===== src/rtl/bit_scan_pipe.sv =====
// bit_scan_pipe: two-stage pipelined MSB/LSB finder with valid/ready flow control.
// Stage 1 reduces each G-bit group to a nonzero flag plus a local index.
// Stage 2 picks the winning group and forms the absolute bit position.
module bit_scan_pipe #(
  parameter int N = 64,
  parameter int G = 8,
  parameter int W = 8
) (
  input  logic         clk,
  input  logic         rst,
  input  logic         in_valid,
  output logic         in_ready,
  input  logic [N-1:0] input_num,
  input  logic         mode,
  output logic         out_valid,
  input  logic         out_ready,
  output logic [W-1:0] output_pos,
  output logic         output_zero,
  output logic         output_mode
);

  localparam int NG = N / G;
  localparam int LG = $clog2(G);

  // Stage 1 combinational group results, computed from the raw input.
  logic [NG-1:0]    grp_nz_d;
  logic [NG*LG-1:0] grp_li_d;

  // Stage 1 register (S1).
  logic             v1_q;
  logic [NG-1:0]    s1_nz_q;
  logic [NG*LG-1:0] s1_li_q;
  logic             s1_mode_q;

  // Stage 2 register (S2), which drives the outputs directly.
  logic             v2_q;
  logic [W-1:0]     s2_pos_q;
  logic             s2_zero_q;
  logic             s2_mode_q;

  // Stage 2 combinational selection from S1.
  logic [W-1:0]     sel_pos_d;
  logic             sel_zero_d;

  // Handshake control.
  logic             in_xfer;
  logic             s2_load;

  generate
    for (genvar gi = 0; gi < NG; gi++) begin : g_grp
      logic [G-1:0]  bits;
      logic [LG-1:0] li;

      assign bits = input_num[gi*G +: G];
      assign grp_nz_d[gi] = |bits;
      assign grp_li_d[gi*LG +: LG] = li;

      // Local priority encode: the last match in scan order wins.
      always_comb begin
        li = '0;
        if (mode) begin
          for (int j = G - 1; j >= 0; j--) begin
            if (bits[j]) li = LG'(j);
          end
        end else begin
          for (int j = 0; j < G; j++) begin
            if (bits[j]) li = LG'(j);
          end
        end
      end
    end
  endgenerate

  // Group selection: highest nonzero group for MSB, lowest for LSB.
  always_comb begin
    sel_pos_d  = '0;
    sel_zero_d = ~|s1_nz_q;
    if (s1_mode_q) begin
      for (int k = NG - 1; k >= 0; k--) begin
        if (s1_nz_q[k]) sel_pos_d = W'(k * G) + W'(s1_li_q[k*LG +: LG]);
      end
    end else begin
      for (int k = 0; k < NG; k++) begin
        if (s1_nz_q[k]) sel_pos_d = W'(k * G) + W'(s1_li_q[k*LG +: LG]);
      end
    end
  end

  // S2 accepts whenever it is empty or its result leaves this cycle;
  // S1 is then free to take a new word on the same edge.
  assign s2_load  = v1_q & (~v2_q | out_ready);
  assign in_ready = ~v1_q | ~v2_q | out_ready;
  assign in_xfer  = in_valid & in_ready;

  // S1: capture group summaries on input transfer, drain into S2.
  always_ff @(posedge clk or posedge rst) begin
    if (rst) begin
      v1_q      <= 1'b0;
      s1_nz_q   <= '0;
      s1_li_q   <= '0;
      s1_mode_q <= 1'b0;
    end else begin
      if (in_xfer) begin
        v1_q      <= 1'b1;
        s1_nz_q   <= grp_nz_d;
        s1_li_q   <= grp_li_d;
        s1_mode_q <= mode;
      end else if (s2_load) begin
        v1_q <= 1'b0;
      end
    end
  end

  // S2: load the selected result; hold while the consumer stalls.
  always_ff @(posedge clk or posedge rst) begin
    if (rst) begin
      v2_q      <= 1'b0;
      s2_pos_q  <= '0;
      s2_zero_q <= 1'b0;
      s2_mode_q <= 1'b0;
    end else begin
      if (s2_load) begin
        v2_q      <= 1'b1;
        s2_pos_q  <= sel_pos_d;
        s2_zero_q <= sel_zero_d;
        s2_mode_q <= s1_mode_q;
      end else if (out_ready) begin
        v2_q <= 1'b0;
      end
    end
  end

  assign out_valid   = v2_q;
  assign output_pos  = s2_pos_q;
  assign output_zero = s2_zero_q;
  assign output_mode = s2_mode_q;

endmodule


===== config.mk =====
export PLATFORM = ihp-sg13g2
export DESIGN_NAME = bit_scan_pipe
export DESIGN_NICKNAME = d
export VERILOG_FILES = /design/src/rtl/bit_scan_pipe.sv
export SDC_FILE = /design/constraint.sdc
export NUM_CORES = 1
export LEC_CHECK = 0
export BUFFER_PORTS_ARGS = -buffer_cell sg13g2_buf_2
export CAP_MARGIN = 20
export CORE_MARGIN = 20
export CORE_UTILIZATION = 40
export CTS_BUF_LIST = sg13g2_buf_8
export DETAILED_ROUTE_END_ITERATION = 8
export GPL_ROUTABILITY_DRIVEN = 0
export GPL_TIMING_DRIVEN = 1
export PLACE_DENSITY = 0.62
export SLEW_MARGIN = 20
export SYNTH_ARGS = -nofsm -noshare
export SYNTH_HDL_FRONTEND = slang
export SYNTH_SLANG_ARGS = --single-unit

===== constraint.sdc =====
create_clock -name clk -period 1.4 [get_ports clk]
set_input_delay 0.14 -clock clk [delete_from_list [all_inputs] [get_ports clk]]
set_output_delay 0.14 -clock clk [all_outputs]
set_load 0.02 [all_outputs]

==> impl_metrics.ini, run 1 <==
[status]
outcome = complete, no violations

[drt]
wl_per_cell_um = 23.0
vias_per_cell = 6.08
drt_iter0_drc = 99
wl_mm = 12.2
vias = 3216
wl_metal3_mm = 5.27
drtPass1Iterations = 4
metal2Wirelength_mm = 6.75
metal4_length_um = 150
drc = 0
antenna_left = 0

[setup_path]
crit-reg2reg-launch = v1_q$_DFFE_PP0P_
path_cells = nand3b_1 > nand2_1 > buf_8 > buf_1 > nor3_1 > a21o_1
crit_fanout = 8
cp.arrival_ns = 1.23
slowest_stage = dfrbpq_1
end_kind = register
startpoint_type = register
path_delay_family = simple AND/OR/NAND/NOR gates
max_stage_delay_ns = 0.21
crit_start = v1_q$_DFFE_PP0P_
path_class = reg2reg
crit_buf_inv = 2
cp.required_ns = 1.46

[clocking]
numCtsBuffers = 9
postCtsHoldBufs = 0
htree_levels = 3
cts-root-buf = buf_8
postCtsSetupBuffers = 0
cts.sinks = 43
cts_resized = 0
cts.clk_slew.worst_paths_ns = 0.03
clk_latency_ns = 0.18
clock_path_buffers = 2
tritoncts = built

[floorplanning]
tap_cells = 0
coreArea_um2 = 13500
dieArea_um2 = 25400
row_count = 30
die_w_um = 159
die_h_um = 159
ios = 81
start_util = 0.422

[place]
post_dp_cell_area_um2 = 6460
port_buffers = 78
post-place-ws_ns = 0.222
dp_hpwl_mm = 9.98

[synth]
ys.flop_type = dfrbpq_1
synth_seq_cells = 43
ys.warnings.count = 1
synth_cells = 422
synth_cell_type_count = 30
synth_area_um2 = 5700
avgSynthCellArea_um2 = 13.5
seq_area_frac_synth = 0.370

[global_route]
track_usage = 0.0651
antenna_found_initial = 0
grt_pass1_wl_mm = 19.4
overflow = 0
grt_max_degree = 9
grt_pass1_vias = 3281

[layout]
fin_nets = 595
final_cell_mix = 82 x buf_2, 52 x a21oi_1, 52 x o21ai_1
final_common_cell = buf_2
fillerInstances = 844
final_util = 0.496
drive_above_1_share = 0.187
diodes = 0
final_area_um2 = 6700
areaGrowthSynthToFinish_pct = 17.6

[timing]
fin_worst_skew_ns = 0.00353
finalSetupViolations = 0
rsz0062_at_grt = false
period_needed_ns = 1.17
max_freq_ghz = 0.854
fin_crit_sh = 0.836
slew_headroom = 0.896
maxSlewViolCount = 0
drv_fanout = 0
tightest_slew_ns = 0.260
worst_slack_ns = 0.229
hold_viol = 0
tns_ns = 0

[worst_hold_path]
hold_start = in_valid
min_path_type = in2reg

[pwr]
power_density_nw_per_um2 = 521
vdd_drop_max_v = 0.0102
power_uw = 3490
p_leak_uw = 0.451

[flow_run]
max-cap-violations = 0
## path summary, 6_finish.rpt
check / endpoint / slack (ns) / cells after the start
setup / recovery: s1_li_q[14]$_DFFE_PP0P_ / 0.23 / 6
hold / removal: v1_q$_DFFE_PP0P_ / 0.14 / 2
setup reg to reg: s1_li_q[14]$_DFFE_PP0P_ / 0.23 / 6
hold reg to reg: output_zero$_DFFE_PP0P_ / 0.30 / 2
max in group asynchronous: s1_li_q[12]$_DFFE_PP0P_ / 0.72 / 4
min in group asynchronous: output_pos[4]$_DFFE_PP0P_ / 0.27 / 2
## metal layers
| metal | global-route usage | share of wire | vias up |
|---|---|---|---|
| Metal4 | 0 | 0.012 | 0 |
| Metal5 | 0 | 0 | - |
| Metal1 | - | - | 1730 |
| Metal3 | 0.104 | 0.43 | 36 |
| Metal2 | 0.164 | 0.55 | 1450 |
## per-stage QoR
stage	std cells	hold slack [ns]
after detailed placement	515	0.290
after global routing	529	0.127
after CTS	529	0.131
after global placement	515	0.289
after floorplan	423	0.237
final	529	0.136
## flip-flops by register name, indices dropped and copies added (netlist names)
register / flops
s1_li_q: 24
s1_nz_q: 8
output_pos: 6
out_valid: 1
output_mode: 1
output_zero: 1
s1_mode_q: 1
v1_q: 1
## power breakdown
group | total [µW] | internal, µW | switching [µW]
combinational | 686 | 326 | 360
clock | 811 | 483 | 328
sequential | 2000 | 1890 | 110
total | 3490 | 2700 | 797
## synthesized netlist by cell type, drive strengths merged (4+ instances only)
library cell,n,share of area
nand4,4,0.0076
a22oi,10,0.019
nor2,49,0.062
a221oi,17,0.043
nor3,14,0.025
o21ai,52,0.083
dfrbpq,43,0.37
buf,24,0.046
and2,12,0.019
inv,25,0.024
nand2,12,0.016
nor2b,44,0.070
nand3b,4,0.0089
or2,9,0.014
nand2b,11,0.018
a21oi,52,0.083
nor4,4,0.011
a21o,26,0.058
## cell families after synthesis
kind of cell | Yosys count | share of synthesized area
AOI/OAI and AO/OA | 157 | 0.286
buffers and inverters | 49 | 0.0694
DFF | 43 | 0.370
muxes | 1 | 0.00318
other | 1 | 0.00127
and+or+nand+nor | 171 | 0.271
## cell type report
type                            count  area [µm²]  area share
Inverter                           25         136      0.0203
Clock inverter                      5        27.2     0.00406
Timing Repair Buffer              116        1010       0.151
Sequential cell                    43        2110       0.314
Tie cell                            2        14.5     0.00217
Clock buffer                        9         212      0.0317
Multi-Input combinational cell    329        3190       0.476
No activity file was read; power rests on OpenSTA's default activity.
==> inputs of run 2 (changes only) <==
==> constraint.sdc (replaced) <==
create_clock -name clk -period 1.1 [get_ports clk]
set_input_delay 0.11 -clock clk [delete_from_list [all_inputs] [get_ports clk]]
set_output_delay 0.11 -clock clk [all_outputs]
set_load 0.02 [all_outputs]
==> impl_metrics.ini, run 2 (synthesis results as in run 1) <==
[status]
outcome = complete, no violations

[setup_path]
path_delay_family = simple AND/OR/NAND/NOR gates
crit_buf_inv = 0
cp.required_ns = 1.16
cp.arrival_ns = 1.08
r2r-end = output_pos[1]$_DFFE_PP0P_
ff2ff_path_depth = 5
end_kind = register
path_cells = nor4_2 > nand2_2 > nor3_2 > or4_1 > and4_1
startpoint_type = register
crit-reg2reg-launch = s1_nz_q[6]$_DFFE_PP0P_
max_stage_delay_ns = 0.24
path_class = reg2reg
slowest_stage = dfrbpq_1
r2r_setup_slack_ns = 0.08
crit_fanout = 7

[timing]
drv_fanout = 0
hold_viol = 0
worst_slack_ns = 0.0775
tightest_slew_ns = 0.224
max_freq_ghz = 0.978
period_needed_ns = 1.02
fin_crit_sh = 0.930
tns_ns = 0
rsz0062_at_grt = false
maxSlewViolCount = 0
slew_headroom = 0.911
finalSetupViolations = 0
fin_worst_skew_ns = 0.00489

[floorplanning]
coreArea_um2 = 13500
ios = 81
die_w_um = 159
die_h_um = 159
dieArea_um2 = 25400
start_util = 0.422
row_count = 30
tap_cells = 0

[flow_run]
max-cap-violations = 0

[clocking]
cts.sinks = 43
cts-root-buf = buf_8
cts.clk_slew.worst_paths_ns = 0.03
numCtsBuffers = 9
clk_latency_ns = 0.18
clock_path_buffers = 2
htree_levels = 3
tritoncts = built

[layout]
final_common_cell = buf_2
drive_above_1_share = 0.205
final_area_um2 = 6810
fin_nets = 597
diodes = 0
multi_input_area_um2 = 3190
regMostFlops = s1_li_q
fillerInstances = 835
final_util = 0.505
final_cell_mix = 85 x buf_2, 52 x a21oi_1, 52 x o21ai_1
largest_reg_flops = 24
seqCellArea_um2 = 2110
areaGrowthSynthToFinish_pct = 19.5

[drt]
drtPass1Iterations = 5
wl_metal3_mm = 5.43
metal2Wirelength_mm = 6.60
vias = 3220
metal4_length_um = 246
wl_mm = 12.3
vias_per_cell = 6.06
wl_per_cell_um = 23.1
drc = 0
antenna_left = 0
drt_iter0_drc = 133

[pwr]
p_leak_uw = 0.450
vdd_drop_max_v = 0.0143
power_uw = 4480
power_density_nw_per_um2 = 658

[global_route]
overflow = 0
grt_pass1_vias = 3306
track_usage = 0.0664
grt_pass1_wl_mm = 19.7
antenna_found_initial = 0
grt_max_degree = 9

[worst_hold_path]
hold_start = in_valid
hold_end = v1_q$_DFFE_PP0P_
min_path_type = in2reg
whs_path_depth = 2

[place]
port_buffers = 78
post_dp_cell_area_um2 = 6570
post-place-ws_ns = 0.0731
dp_hpwl_mm = 10.2
-- run 2: report_power, final --
group / switching (µW) / internal [µW] / total, µW
registers: 142 / 2400 / 2540
logic: 465 / 445 / 910
clock network: 413 / 614 / 1030
-- run 2: how the worst max path moves through the flow --
| stage | cells past startpoint | start | endpoint | slack (ns) |
|---|---|---|---|---|
| finish | 5 | s1_nz_q[6]$_DFFE_PP0P_ | output_pos[1]$_DFFE_PP0P_ | 0.08 |
| global route | 7 | v1_q$_DFFE_PP0P_ | s1_li_q[15]$_DFFE_PP0P_ | 0.01 |
| CTS | 5 | s1_nz_q[1]$_DFFE_PP0P_ | output_pos[1]$_DFFE_PP0P_ | 0.06 |
| detailed placement | 5 | s1_nz_q[1]$_DFFE_PP0P_ | output_pos[1]$_DFFE_PP0P_ | 0.07 |
| global placement | 5 | s1_nz_q[1]$_DFFE_PP0P_ | output_pos[0]$_DFFE_PP0P_ | 0.09 |
| floorplan | 5 | out_valid$_DFFE_PP0P_ | s1_mode_q$_DFFE_PP0P_ | 0.02 |
-- run 2: what timing repair did --
action                                  CTS  global route
gates resized for setup                   0             2
setup buffers                             0             0
endpoints found under the setup margin    0             2
hold buffers                              0             0
-- run 2: cell type report --
type / instances / area share
Clock buffer: 9 / 0.0312
Clock inverter: 5 / 0.00399
Inverter: 25 / 0.0200
Multi-Input combinational cell: 329 / 0.469
Sequential cell: 43 / 0.309
Tie cell: 2 / 0.00213
Timing Repair Buffer: 118 / 0.165
-- run 2: routing by layer --
metal	GRT usage	vias to the layer above	share of wire
Metal1	-	1729	-
Metal4	0.000890	0	0.020
Metal5	0	-	0
Metal3	0.105	47	0.44
Metal2	0.166	1444	0.54
-- run 2: stage by stage --
stage                     hold WS [ns]  instances
final                            0.105        531
after global routing            0.0945        531
after CTS                        0.105        531
after detailed placement         0.281        517
after global placement           0.289        517
after floorplan                  0.207        423
